<file path="src/rtl/pipelined_array_multiplier_pkg.sv">
// Shared constants and helpers for the pipelined array multiplier.
// Signed (Baugh-Wooley) operation is selected with the SIGNED_MODE_EN macro.
package pipelined_array_multiplier_pkg;

  localparam int MIN_WIDTH = 2;
  localparam int MAX_WIDTH = 32;
  localparam int MAX_TAG_W = 16;

  function automatic int prod_width(input int width);
    return 2 * width;
  endfunction

endpackage

</file>
<file path="src/rtl/array_mult_row.sv">
// One combinational carry-save row: folds partial-product row ROW into (sum, carry).
// With SIGNED_MODE_EN defined, the Baugh-Wooley MSB row/column bits are inverted.
module array_mult_row
  import pipelined_array_multiplier_pkg::*;
#(
  parameter int WIDTH = 8,
  parameter int ROW   = 0
) (
  input  logic [WIDTH-1:0]             i_a,
  input  logic                         i_b_bit,
  input  logic [prod_width(WIDTH)-1:0] i_sum,
  input  logic [prod_width(WIDTH)-1:0] i_carry,
  output logic [prod_width(WIDTH)-1:0] o_sum,
  output logic [prod_width(WIDTH)-1:0] o_carry
);

  localparam int PW = prod_width(WIDTH);

  logic [WIDTH-1:0] w_pp_bits;
  logic [PW-1:0]    w_pp;
  logic [PW-1:0]    w_maj;

  genvar gi;
  generate
    for (gi = 0; gi < WIDTH; gi++) begin : g_pp
`ifdef SIGNED_MODE_EN
      // Invert bits where exactly one of (column, row) is the sign position.
      if ((gi == WIDTH - 1) != (ROW == WIDTH - 1)) begin : g_inv
        assign w_pp_bits[gi] = ~(i_a[gi] & i_b_bit);
      end else begin : g_pos
        assign w_pp_bits[gi] = i_a[gi] & i_b_bit;
      end
`else
      assign w_pp_bits[gi] = i_a[gi] & i_b_bit;
`endif
    end
  endgenerate

  assign w_pp    = {{WIDTH{1'b0}}, w_pp_bits} << ROW;
  assign o_sum   = i_sum ^ i_carry ^ w_pp;
  assign w_maj   = (i_sum & i_carry) | (i_sum & w_pp) | (i_carry & w_pp);
  assign o_carry = w_maj << 1;

endmodule

</file>
<file path="src/rtl/pipelined_array_multiplier.sv">
// Fully pipelined WIDTHxWIDTH array multiplier with valid/ready, tag pass-through,
// and optional two's-complement mode (SIGNED_MODE_EN). Latency WIDTH+1 edges.
module pipelined_array_multiplier
  import pipelined_array_multiplier_pkg::*;
#(
  parameter int WIDTH = 8,
  parameter int TAG_W = 4
) (
  input  logic                         clk,
  input  logic                         rst,
  input  logic                         in_valid,
  output logic                         in_ready,
  input  logic [WIDTH-1:0]             a,
  input  logic [WIDTH-1:0]             b,
  input  logic [TAG_W-1:0]             in_tag,
  output logic                         out_valid,
  input  logic                         out_ready,
  output logic [prod_width(WIDTH)-1:0] p,
  output logic [TAG_W-1:0]             out_tag
);

  localparam int PW = prod_width(WIDTH);
  localparam logic [PW-1:0] ONE = 1;
`ifdef SIGNED_MODE_EN
  localparam logic [PW-1:0] CORR = (ONE << WIDTH) | (ONE << (PW - 1));
`else
  localparam logic [PW-1:0] CORR = '0;
`endif

  logic w_adv;

  // Operand capture register feeding row 0.
  logic             r_in_valid;
  logic [WIDTH-1:0] r_in_a;
  logic [WIDTH-1:0] r_in_b;
  logic [TAG_W-1:0] r_in_tag;

  // Carry-save row stages; the last stage needs no a/b any more.
  logic             r_valid [WIDTH];
  logic [PW-1:0]    r_sum   [WIDTH];
  logic [PW-1:0]    r_carry [WIDTH];
  logic [TAG_W-1:0] r_tag   [WIDTH];
  logic [WIDTH-1:0] r_a     [WIDTH-1];
  logic [WIDTH-1:0] r_b     [WIDTH-1];

  logic             r_out_valid;
  logic [PW-1:0]    r_p;
  logic [TAG_W-1:0] r_out_tag;

  logic             w_pre_valid [WIDTH];
  logic [WIDTH-1:0] w_pre_a     [WIDTH];
  logic [WIDTH-1:0] w_pre_b     [WIDTH];
  logic [PW-1:0]    w_pre_sum   [WIDTH];
  logic [PW-1:0]    w_pre_carry [WIDTH];
  logic [TAG_W-1:0] w_pre_tag   [WIDTH];
  logic [PW-1:0]    w_row_sum   [WIDTH];
  logic [PW-1:0]    w_row_carry [WIDTH];

  assign w_adv     = !r_out_valid || out_ready;
  assign in_ready  = w_adv;
  assign out_valid = r_out_valid;
  assign p         = r_p;
  assign out_tag   = r_out_tag;

  genvar gi;
  generate
    for (gi = 0; gi < WIDTH; gi++) begin : g_stage
      if (gi == 0) begin : g_first
        // Signed-mode correction constants enter as the initial carry vector.
        assign w_pre_valid[gi] = r_in_valid;
        assign w_pre_a[gi]     = r_in_a;
        assign w_pre_b[gi]     = r_in_b;
        assign w_pre_sum[gi]   = '0;
        assign w_pre_carry[gi] = CORR;
        assign w_pre_tag[gi]   = r_in_tag;
      end else begin : g_next
        assign w_pre_valid[gi] = r_valid[gi-1];
        assign w_pre_a[gi]     = r_a[gi-1];
        assign w_pre_b[gi]     = r_b[gi-1];
        assign w_pre_sum[gi]   = r_sum[gi-1];
        assign w_pre_carry[gi] = r_carry[gi-1];
        assign w_pre_tag[gi]   = r_tag[gi-1];
      end

      array_mult_row #(
        .WIDTH (WIDTH),
        .ROW   (gi)
      ) u_row (
        .i_a     (w_pre_a[gi]),
        .i_b_bit (w_pre_b[gi][0]),
        .i_sum   (w_pre_sum[gi]),
        .i_carry (w_pre_carry[gi]),
        .o_sum   (w_row_sum[gi]),
        .o_carry (w_row_carry[gi])
      );
    end
  endgenerate

  always_ff @(posedge clk) begin
    if (rst) begin
      r_in_valid <= 1'b0;
      r_in_a     <= '0;
      r_in_b     <= '0;
      r_in_tag   <= '0;
      for (int k = 0; k < WIDTH; k++) begin
        r_valid[k] <= 1'b0;
        r_sum[k]   <= '0;
        r_carry[k] <= '0;
        r_tag[k]   <= '0;
      end
      for (int k = 0; k < WIDTH - 1; k++) begin
        r_a[k] <= '0;
        r_b[k] <= '0;
      end
      r_out_valid <= 1'b0;
      r_p         <= '0;
      r_out_tag   <= '0;
    end else if (w_adv) begin
      r_in_valid <= in_valid;
      r_in_a     <= a;
      r_in_b     <= b;
      r_in_tag   <= in_tag;
      for (int k = 0; k < WIDTH; k++) begin
        r_valid[k] <= w_pre_valid[k];
        r_sum[k]   <= w_row_sum[k];
        r_carry[k] <= w_row_carry[k];
        r_tag[k]   <= w_pre_tag[k];
      end
      // Each stage consumes the low multiplier bit and passes the rest on.
      for (int k = 0; k < WIDTH - 1; k++) begin
        r_a[k] <= w_pre_a[k];
        r_b[k] <= w_pre_b[k] >> 1;
      end
      r_out_valid <= r_valid[WIDTH-1];
      r_p         <= r_sum[WIDTH-1] + r_carry[WIDTH-1];
      r_out_tag   <= r_tag[WIDTH-1];
    end
  end

endmodule

</file>
<file path="config.mk">
export PLATFORM = ihp-sg13g2
export DESIGN_NAME = pipelined_array_multiplier
export DESIGN_NICKNAME = d
export VERILOG_FILES = /design/src/rtl/pipelined_array_multiplier_pkg.sv /design/src/rtl/array_mult_row.sv /design/src/rtl/pipelined_array_multiplier.sv
export SDC_FILE = /design/constraint.sdc
export NUM_CORES = 1
export LEC_CHECK = 0
export BUFFER_PORTS_ARGS = -buffer_cell sg13g2_buf_4
export CAP_MARGIN = 20
export CORE_UTILIZATION = 40
export CTS_BUF_LIST = sg13g2_buf_8
export CTS_CLUSTER_SIZE = 7
export DETAILED_ROUTE_END_ITERATION = 12
export PLACE_DENSITY = 0.67
export RECOVER_POWER = 100
export REMOVE_ABC_BUFFERS = 1
export SYNTH_ARGS = -nofsm -noshare
export SYNTH_HDL_FRONTEND = slang
export SYNTH_SLANG_ARGS = --single-unit
</file>
<file path="constraint.sdc">
create_clock -name clk -period 2.4 [get_ports clk]
set_input_delay 0.48 -clock clk [delete_from_list [all_inputs] [get_ports clk]]
set_output_delay 0.48 -clock clk [all_outputs]
set_load 0.05 [all_outputs]
</file>
Word level (Yosys, flattened, before mapping)
Memories as Yosys holds them, arrays and structs flattened. A register that Yosys moved wholly into a read port is not among the register bits.
Cells that the tools add are included.
{ "totals": {"elab_cells": 224, "out_inout_bits": 22, "memories": 6, "ram_bits": 393, "register_bits": 37, "input_bits": 24} }
{ "memory_table": {"columns": ["memory", "depth", "width", "rd", "rd_ports_with_merged_regs", "wr", "line_no", "text"], "rows": [
  ["r_sum", 8, 16, 8, 0, 8, "pipelined_array_multiplier.sv:40", "logic [PW-1:0] r_sum [WIDTH];"],
  ["r_carry", 8, 15, 8, 0, 8, "pipelined_array_multiplier.sv:41", "logic [PW-1:0] r_carry [WIDTH];"],
  ["r_a", 7, 8, 7, 0, 7, "pipelined_array_multiplier.sv:43", "logic [WIDTH-1:0] r_a [WIDTH-1];"],
  ["r_b", 7, 7, 7, 0, 7, "pipelined_array_multiplier.sv:44", "logic [WIDTH-1:0] r_b [WIDTH-1];"],
  ["r_tag", 8, 4, 8, 1, 8, "pipelined_array_multiplier.sv:42", "logic [TAG_W-1:0] r_tag [WIDTH];"],
  ["r_valid", 8, 1, 8, 1, 8, "pipelined_array_multiplier.sv:39", "logic r_valid [WIDTH];"]
]} }
{ "op_classes": {"reduce_logical": 2, "muxes": 51, "bitwise_logic": 159, "add_sub_neg": 1} }
{ "ops": {"columns": ["operator", "count"], "rows": [
  ["$or 15x15->15", 14],
  ["$and 15x15->15", 9],
  ["$mux 16", 8],
  ["$mux 15", 8],
  ["$xor 16x16->16", 7],
  ["$and 1x1->1", 64],
  ["$mux 8", 7],
  ["$mux 7", 7],
  ["$or 1x1->1", 46],
  ["$mux 4", 8],
  ["$and 15x10->15", 2],
  ["$and 15x11->15", 2],
  ["$and 15x12->15", 2],
  ["$and 15x13->15", 2],
  ["$and 15x14->15", 2],
  ["$and 15x9->15", 2],
  ["$add 16x16->16", 1],
  ["$xor 16x10->16", 1],
  ["$xor 16x11->16", 1],
  ["$xor 16x12->16", 1],
  ["$xor 16x13->16", 1],
  ["$xor 16x14->16", 1],
  ["$xor 16x15->16", 1],
  ["$xor 16x9->16", 1],
  ["3 further kinds", 15]
]} }

Logic depth before layout (Yosys ltp)
Gate-level depths: netlist (run 1).
{ "depth": {"ltp_word": 6, "depth_mapped": 7, "depth_no_buf": 6} }

Modules after synthesis
Synthesis (run 1) repeated with hierarchy kept, for this count alone.
{ "unflattened": {"hier_cells": 2475, "area_unflattened_um2": 38405.3} }
{ "modules_own_cells": {"columns": ["mod", "seq_area_each_um2", "n_inst", "area_each_um2", "cells_each"], "rows": [
  ["pipelined_array_multiplier", 20673.3, 1, 33020.2, 1955],
  ["array_mult_row", 0.0, 8, 673.1, 65]
]} }

Least setup slack after synthesis (run 1)
Ideal clock, no wire load.
{ "synth_timing": {"path_kind": "input to output", "from": "input out_ready", "to": "output in_ready", "arrival_time_ns": 0.950, "slack_ns": 0.970, "path_stages": 5, "path_buffers": 3, "required_ns": 1.920, "path_cell_list": "nor2b_1 buf_4 inv_4 buf_2 buf_2"} }
{ "synth_between": {"elab_chain_cells": 1} }
{ "synth_lines": {"columns": ["item", "line_no", "text"], "rows": [
  ["start: declaration", "pipelined_array_multiplier.sv:17", "input logic out_ready,"],
  ["$logic_or 1x1->1", "pipelined_array_multiplier.sv:59", "assign w_adv = !r_out_valid || out_ready;"],
  ["end: declaration", "pipelined_array_multiplier.sv:12", "output logic in_ready,"]
]} }
No other way between the ends.

Worst setup path in the final report (run 1)
Ends and elaborated chain as after synthesis.

==> results.toml, run 1 <==
[status]
outcome = "finished, final reports clean"

[sta]
fmax_mhz = 519.7
drv_slew = 0
period_minus_slack_ns = 1.924
holdWs_ns = 0.2864
relSlewSlack_pct = 89.95
finClkSkew_ns = 0.006821
hold_viol = 0
worstMarginPinSlew_ns = 0.2520
rsz0062_at_grt = "no"
drv_fanout = 0
setup_tns_ns = 0
setup_slack_ns = 0.4759
setup-violations-final = 0
finalCritPeriodShare_pct = 80.17

[yosys]
seq_area_frac_synth_pct = 56.74
synth_compound_area_share_pct = 14.41
synth_comb_area_leader = "simple AND/OR/NAND/NOR gates"
synth_mux_area_share_pct = 0.1437
yosysUniqueCellTypes = 31
synth_xor_area_share_pct = 5.530
yosysWarnings = 1
netlist_instances = 1617
yosys.area_share.simple_pct = 18.75
ys_ff_latch = 307
syn_area_per_cell_um2 = 16.39
syn_area_mm2 = 0.02651

[worst_setup_path]
end_kind = "primary output"
max_stage_delay_ns = 0.24
cp_data_required_time_ns = 1.92
arrival_ns = 1.44
ff2ff_setup_slack_ns = 0.76
cp_num_buf_inv = 4
cp_common_cell = "buf_1"
worstPathMaxFanout = 8
startpoint = "out_ready"
crit_chain = "buf_4 -> nor2b_1 -> inv_1 -> buf_1 -> buf_1"
critPathKind = "primary input to primary output"
crit_path_top_delay_cell = "inv_1"
reg2reg_depth = 8
worstReg2RegStart = "out_valid$_SDFFE_PP0P_"
critPathTopFamily = "buffers and inverters"
cp.depth = 5
start_kind = "primary input"

[floorplan]
pin_count = 46
start_util_pct = 40.76
core-area_mm2 = 0.06504
die_x_um = 292.4
nWellTaps = 0
fp-row-count = 67
die_h_um = 292.4
die_area_mm2 = 0.08552

[min_path]
whs_path_depth = 2
hp-start = "r_valid[7]$_SDFFCE_PP0P_"
hold_class = "flip-flop to flip-flop"

[route]
wl_per_cell_um = 18.90
drt_iter0_markers = 551
postRouteAntennaNets = 0
remaining_drc_errors = 0
wl_metal4_um = 546
wl_metal3_um = 15480
first_pass_iters = 4
vias_per_cell = 5.309
wl_um = 39080
drt-metal2-wl_um = 23050
dr_total_vias = 10980

[power_and_ir_drop]
peakVddDrop_v = 0.01384
combPwrFrac_pct = 1.9
pwr-share-seq_pct = 68.4
intPower_uw = 8788
switching_share_pct = 14.23
p_switching_uw = 1458
power.density_mw_per_mm2 = 335.0
power_uw = 10250
p_leak_uw = 2.262
pwr-share-clk_pct = 29.7

[cells_and_area]
layout_commonest_cell = "nand2_1"
utilization_pct = 47.03
antenna-diode-count = 0
nets = 2089
drive_above_1_share_pct = 4.159
layout_common_cells = "nand2_1 (525), a21oi_1 (345), dfrbpq_1 (307), tiehi (307), buf_1 (184)"
syn2layout_area_growth_pct = 15.39

[grt]
grt_use_total_pct = 6.025
grt_pass1_vias = 11410
grt_max_degree = 9
overflow = 0
grt_pass1_wl_um = 65480
grt_antenna_before_repair = 0

[clocking]
cts_buffers = 53
cts_root_buf = "buf_8"
htreeDepth = 3
cts.path.max_buffers = 3
insertion_delay_ns = 0.29
clkTransAtPathRegs_ns = 0.03
post-cts-setup-buffer-count = 0
cts_resized = 0
cts.sinks = 307
hold_buffers = 0
cts_tree = "built"

[place]
pre_cts_ws_ns = 0.5128
dp_hpwl_um = 29360
port-buffer-count = 45
gp_congestion = 0.4630

[run]
max_cap_viol_count = 0
==> cells by family (layout without fill, tap and decap cells) <==
kind of cell / after synthesis / after routing
XOR/XNOR: 101 / 101
flip-flops: 307 / 307
other: 1 / 307
multiplexers: 2 / 2
AO/OA/AOI/OAI: 418 / 418
AND/OR/NAND/NOR: 665 / 665
buffers and inverters: 123 / 268
==> state kept, by name (all words and copies together), names as in the netlist, 8 cells and up <==
signal,cells
r_carry,49
r_valid,8
p,16
r_in_b,8
r_sum,92
r_tag,32
r_a,56
r_b,28
r_in_a,8
==> power groups by stage <==
| stage | Combinational [µW] | Clock, µW | Sequential (µW) |
|---|---|---|---|
| 2_1_floorplan | 96.6 | 0 | 7070 |
| 3_3_place_gp | 191 | 0 | 7080 |
| 3_5_place_dp | 194 | 0 | 7080 |
| 4_1_cts | 195 | 3110 | 7010 |
| 5_1_grt | 232 | 3300 | 7010 |
| 6_report | 199 | 3040 | 7010 |
==> cells in the mapped netlist <==
library cell / instances / area (µm²)
inv_4: 1 / 10.89
o21ai_1: 66 / 598.8
and2_1: 16 / 145.2
nand3_1: 19 / 172.4
nand2_1: 525 / 3810
nand2b_1: 1 / 9.072
buf_2: 66 / 598.8
a21o_1: 1 / 12.70
nor2_2: 1 / 10.89
tiehi: 1 / 7.258
nor2b_1: 1 / 9.072
nor3_2: 1 / 16.33
or2_1: 2 / 18.14
a21oi_2: 1 / 14.52
nand2_2: 2 / 21.77
nand4_1: 7 / 76.20
a21oi_1: 345 / 3130
nor2_1: 78 / 566.1
mux2_2: 1 / 19.96
or3_2: 1 / 14.52
xor2_1: 31 / 450.0
dfrbpq_1: 307 / 15040
inv_1: 3 / 16.33
mux2_1: 1 / 18.14
a22oi_1: 2 / 21.70
a221oi_1: 3 / 43.55
nor3_1: 11 / 99.79
buf_1: 39 / 283.0
buf_4: 8 / 116.1
buf_8: 6 / 141.5
xnor2_1: 70 / 1016
==> worst min-delay path: stages, from the launching register on <==
cell      delay, ns
dfrbpq_1       0.17
inv_1          0.03
a21oi_1        0.05
==> worst paths after layout <==
path	to
worst max register to register	r_in_a[6]$_SDFFE_PP0P_
worst max-delay path	in_ready
worst min-delay path	out_valid$_SDFFE_PP0P_
worst min register to register	out_valid$_SDFFE_PP0P_
==> metal layers <==
metal | vias up | share of wire (%) | track usage [%]
Metal5 | - | 0 | 0
Metal2 | 4747 | 59 | 15.71
Metal4 | 0 | 1.4 | 0.07996
Metal1 | 6162 | - | -
Metal3 | 71 | 40 | 8.984
==> cell type report <==
class / count / area (µm²)
inverters: 4 / 21.77
flip-flops and latches: 307 / 15040
tie cells: 307 / 2228
clock buffers: 57 / 1344
repair buffers: 206 / 1655
clock inverters: 1 / 5.443
fillers: 3847 / 34450
multi-input cells: 1186 / 10290
==> through the flow <==
step                cell area (µm²)  std cells
floorplan                     27590       1804
global placement              29420       2010
detailed placement            29420       2010
CTS                           30770       2068
global route                  30590       2068
finish                        30590       2068
No activity file was read; power rests on OpenSTA's default activity.
==> run 2: changes to the inputs <==
==> constraint.sdc (replaced) <==
create_clock -name clk -period 1.98 [get_ports clk]
set_input_delay 0.396 -clock clk [delete_from_list [all_inputs] [get_ports clk]]
set_output_delay 0.396 -clock clk [all_outputs]
set_load 0.05 [all_outputs]
==> run 2 against run 1 <==
  * Utilization is 0.26 points higher
  * Clock skew increased by 0.0060 ns
  * Hold slack got worse by 0.011 ns
  * Via count rose by 1.0%
  * Register-to-register slack got worse by 0.26 ns
  * Clock power grew 22%
  * Critical path depth increased by 3
  * Sequential power is 21% higher
  * First-iteration DRC count is 28% lower
  * Cell count grew 0.77%
==> results.toml, run 2 (synthesis results as in run 1) <==
[floorplan]
pin_count = 46
die_h_um = 292.4
fp-row-count = 67
die_x_um = 292.4
nWellTaps = 0
core-area_mm2 = 0.06504
die_area_mm2 = 0.08552
start_util_pct = 40.76

[place]
dp_hpwl_um = 29960
port-buffer-count = 45
dpl_cell_area_mm2 = 0.02962
gp_congestion = 0.4614
dp.cells = 2026
pre_cts_ws_ns = 0.4002

[clocking]
cts.path.max_buffers = 3
clkTransAtPathRegs_ns = 0.03
hold_buffers = 0
cts_tree = "built"
cts_root_buf = "buf_8"
cts_buffers = 53
insertion_delay_ns = 0.30
cts_resized = 0
post-cts-setup-buffer-count = 0
cts.sinks = 307
htreeDepth = 3

[sta]
fmax_mhz = 674.1
drv_fanout = 0
worstMarginPinSlew_ns = 0.3385
rsz0062_at_grt = "no"
hold_viol = 0
period_minus_slack_ns = 1.483
finalCritPeriodShare_pct = 74.92
drv_slew = 0
setup-violations-final = 0
finClkSkew_ns = 0.01277
relSlewSlack_pct = 86.50
setup_slack_ns = 0.4966

[grt]
grt_pass1_wl_um = 67380
grt_max_degree = 9
grt_antenna_before_repair = 0
grtUsagemetal4_pct = 0.05497
metal2_usage_pct = 16.29
gr-usage-metal3_pct = 9.131
grt_pass1_vias = 11500
top_usage_layer = "Metal2"
overflow = 0
grt_use_total_pct = 6.191

[cells_and_area]
layout_common_cells = "nand2_1 (525), a21oi_1 (345), dfrbpq_1 (307), tiehi (307), buf_1 (189)"
utilization_pct = 47.30
final_cells = 2084
antenna-diode-count = 0
max_flop_register = "r_sum"
drive_above_1_share_pct = 4.655
syn2layout_area_growth_pct = 16.04
layout_commonest_cell = "nand2_1"
largest_reg_flops = 92
nets = 2105
reg_top3 = "r_sum (92), r_a (56), r_carry (49)"
fin_area_mm2 = 0.03076

[worst_setup_path]
start_kind = "flip-flop"
crit_path_top_delay_cell = "buf_1"
end_kind = "flip-flop"
cp_data_required_time_ns = 2.14
cp_common_cell = "buf_1"
worstPathMaxFanout = 8
ff2ff_setup_slack_ns = 0.50
critPathKind = "flip-flop to flip-flop"
max_stage_delay_ns = 0.22
critPathTopFamily = "buffers and inverters"
cp_num_buf_inv = 5
crit_chain = "nor2b_1 -> buf_1 -> buf_1 -> buf_1 -> buf_1 -> buf_1 -> nand2_1 -> a21oi_1"
arrival_ns = 1.64

[route]
remaining_drc_errors = 0
wl_per_cell_um = 19.12
wl_um = 39860
dr_total_vias = 11090
drt_iter0_markers = 394
vias_per_cell = 5.323
postRouteAntennaNets = 0
first_pass_iters = 4

[power_and_ir_drop]
p_leak_uw = 2.258
combPwrFrac_pct = 2.0
peakVddDrop_v = 0.01398
pwr-share-seq_pct = 68.3
pwr-share-clk_pct = 29.7
power.density_mw_per_mm2 = 404.4
p_switching_uw = 1781
intPower_uw = 10660
switching_share_pct = 14.32

[min_path]
hold_class = "primary input to flip-flop"

[status]
outcome = "finished, final reports clean"

[run]
max_cap_viol_count = 0
run 2: routing by layer:
metal	wire (µm)	share of wire (%)
Metal5	3	0.0075
Metal4	564	1.4
Metal3	15690	39
Metal2	23590	59
run 2: final cells by class:
cell class,instances,area (µm²)
tie,307,2228
multi-input combinational,1186,10290
clock inverter,1,5.443
inverter,4,21.77
fill,3806,34280
timing repair buffer,222,1827
sequential,307,15040
clock buffer,57,1344
run 2: worst min-delay path: stages:
cell and delay [ns]:
buf_4 0.06, nand2_1 0.03, a21oi_1 0.05
run 2: final timing paths:
check,start,to,depth (start not counted)
setup / recovery,out_valid$_SDFFE_PP0P_,r_b[4][2]$_SDFFCE_PN0P_,8
setup reg to reg,out_valid$_SDFFE_PP0P_,r_b[4][2]$_SDFFCE_PN0P_,8
hold reg to reg,p[6]$_SDFFE_PP0P_,p[6]$_SDFFE_PP0P_,2
hold / removal,in_tag[0],r_in_tag[0]$_SDFFE_PP0P_,3
run 2: stage by stage:
| stage | hold slack (ns) | power (µW) | TNS (ns) |
|---|---|---|---|
| 6_report | 0.2757 | 12440 | 0 |
| 5_1_grt | 0.2395 | 12800 | 0 |
| 4_1_cts | 0.2383 | 12520 | 0 |
| 3_5_place_dp | 0.2844 | 8817 | 0 |
| 3_3_place_gp | 0.2797 | 8812 | 0 |
| 2_1_floorplan | 0.2634 | 8688 | -2264.20 |
run 2: power by group through the flow:
stage | Clock, µW | Combinational, µW | Sequential [µW]
after floorplan | 0 | 117 | 8570
after global placement | 0 | 236 | 8580
after detailed placement | 0 | 240 | 8580
after CTS | 3780 | 241 | 8490
after global routing | 4020 | 290 | 8490
final | 3700 | 248 | 8500
==> run 3: changes to the inputs <==
==> constraint.sdc (replaced) <==
create_clock -name clk -period 1.45 [get_ports clk]
set_input_delay 0.29 -clock clk [delete_from_list [all_inputs] [get_ports clk]]
set_output_delay 0.29 -clock clk [all_outputs]
set_load 0.05 [all_outputs]
==> run 3 against run 2 <==
  * Hold slack worse by 0.11 ns
  * Power up 36%
  * Sequential power up 36%
  * Non-clock buffer count up 22
  * Worst setup slack worse by 0.34 ns
  * Combinational power up 37%
  * Die area unchanged
  * Flip-flop and latch count unchanged
  * Sequential share of layout area down 0.41 points
  * Critical path depth down 2
  * Largest cell class unchanged
==> results.toml, run 3 (synthesis results as in run 1) <==
[route]
dr_total_vias = 10990
remaining_drc_errors = 0
drt_iter0_markers = 498
postRouteAntennaNets = 0
wl_per_cell_um = 19.15
first_pass_iters = 4
vias_per_cell = 5.217
wl_um = 40340

[sta]
finalCritPeriodShare_pct = 89.35
rsz0062_at_grt = "no"
relSlewSlack_pct = 87.23
setup-violations-final = 0
finClkSkew_ns = 0.009303
hold_viol = 0
setup_tns_ns = 0
worstMarginPinSlew_ns = 0.3202
drv_slew = 0
fmax_mhz = 771.9
drv_fanout = 0
setup_slack_ns = 0.1544
period_minus_slack_ns = 1.296

[grt]
overflow = 0
grt_pass1_wl_um = 67210
grt_pass1_vias = 11380
grt_use_total_pct = 6.265
grt_max_degree = 9
grt_antenna_before_repair = 0

[floorplan]
fp-row-count = 67
core-area_mm2 = 0.06504
die_area_mm2 = 0.08552
nWellTaps = 0
die_x_um = 292.4
start_util_pct = 40.76
die_h_um = 292.4
pin_count = 46

[clocking]
cts.path.max_buffers = 3
clkTransAtPathRegs_ns = 0.03
cts_tree = "built"
insertion_delay_ns = 0.30
htreeDepth = 3
cts_buffers = 53
cts_root_buf = "buf_8"
post-cts-setup-buffer-count = 0
cts.sinks = 307

[cells_and_area]
reg_top3 = "r_sum (92), r_a (56), r_carry (49)"
seq_area_mm2 = 0.01504
layout_common_cells = "nand2_1 (525), a21oi_1 (345), dfrbpq_1 (307), tiehi (307), buf_1 (203)"
drive_above_1_share_pct = 5.081
multiInputGateArea_mm2 = 0.01030
utilization_pct = 47.70
syn2layout_area_growth_pct = 17.02
final_cells = 2106
max_flop_register = "r_sum"
nets = 2127
n_fill_cell = 3874
largest_reg_flops = 92
layout_commonest_cell = "nand2_1"
antenna-diode-count = 0

[worst_setup_path]
start_kind = "flip-flop"
arrival_ns = 1.01
cp_data_required_time_ns = 1.16
worstReg2RegStart = "out_valid$_SDFFE_PP0P_"
end_kind = "primary output"
critPathKind = "flip-flop to primary output"
startpoint = "out_valid$_SDFFE_PP0P_"
worstPathMaxFanout = 8

[run]
max_cap_viol_count = 0

[place]
port-buffer-count = 45
dp.cells = 2048
gp_congestion = 0.4619
dp_hpwl_um = 30670
pre_cts_ws_ns = -0.1679

[status]
outcome = "finished, final reports clean"

[power_and_ir_drop]
peakVddDrop_v = 0.01490
p_leak_uw = 2.233
power_uw = 16970
power.density_mw_per_mm2 = 547.2

[min_path]
hp-start = "b[3]"
hold_class = "primary input to flip-flop"
==> run 3: cell count changes in the layout (fill, tap and decap cells not counted), sizes merged <==
cell	change
buf	+22
==> run 3: where the power goes <==
group	switching, µW	internal, µW
sequential	39.0	11600
clock	2140	2890
combinational	236	104
total	2410	14600
==> run 3: timing repair <==
item	in CTS	in global routing
resized for setup	5	0
setup endpoints to repair	13	0
hold buffers	0	0
==> run 3: final timing paths <==
check,end,slack (ns),depth (start not counted)
min,r_in_b[3]$_SDFFE_PP0P_,0.17,3
min reg2reg,out_valid$_SDFFE_PP0P_,0.29,2
max,in_ready,0.15,6
max reg2reg,r_sum[1][62]$_SDFFCE_PP0P_,0.17,8
==> run 3: final cells by class <==
| type | instances | share of cell area [%] |
|---|---|---|
| inverter | 4 | 0.08773 |
| timing repair buffer | 244 | 6.697 |
| sequential | 307 | 48.48 |
| multi-input combinational | 1186 | 33.20 |
| clock buffer | 57 | 4.334 |
| tie | 307 | 7.183 |
| clock inverter | 1 | 0.01755 |
==> run 3: worst max-delay path: stages, from the launching register on <==
cell	delay, ns
dfrbpq_1	0.18
nor2b_2	0.11
buf_8	0.10
inv_4	0.05
buf_8	0.08
buf_8	0.09
buf_8	0.09
==> run 3: metrics by stage <==
step                      hold slack [ns]  instance area, µm²
after floorplan                    0.2634               27590
after global placement             0.2789               29980
after detailed placement           0.2847               30000
after CTS                          0.1262               31370
after global routing               0.1195               31020
final                              0.1663               31020
==> run 3: metal layers <==
| metal | share of wire [%] | wire [µm] | GRT usage [%] |
|---|---|---|---|
| Metal5 | 0 | 0 | 0 |
| Metal4 | 1.2 | 474 | 0.01999 |
| Metal2 | 59 | 23910 | 16.62 |
| Metal3 | 40 | 15950 | 9.166 |
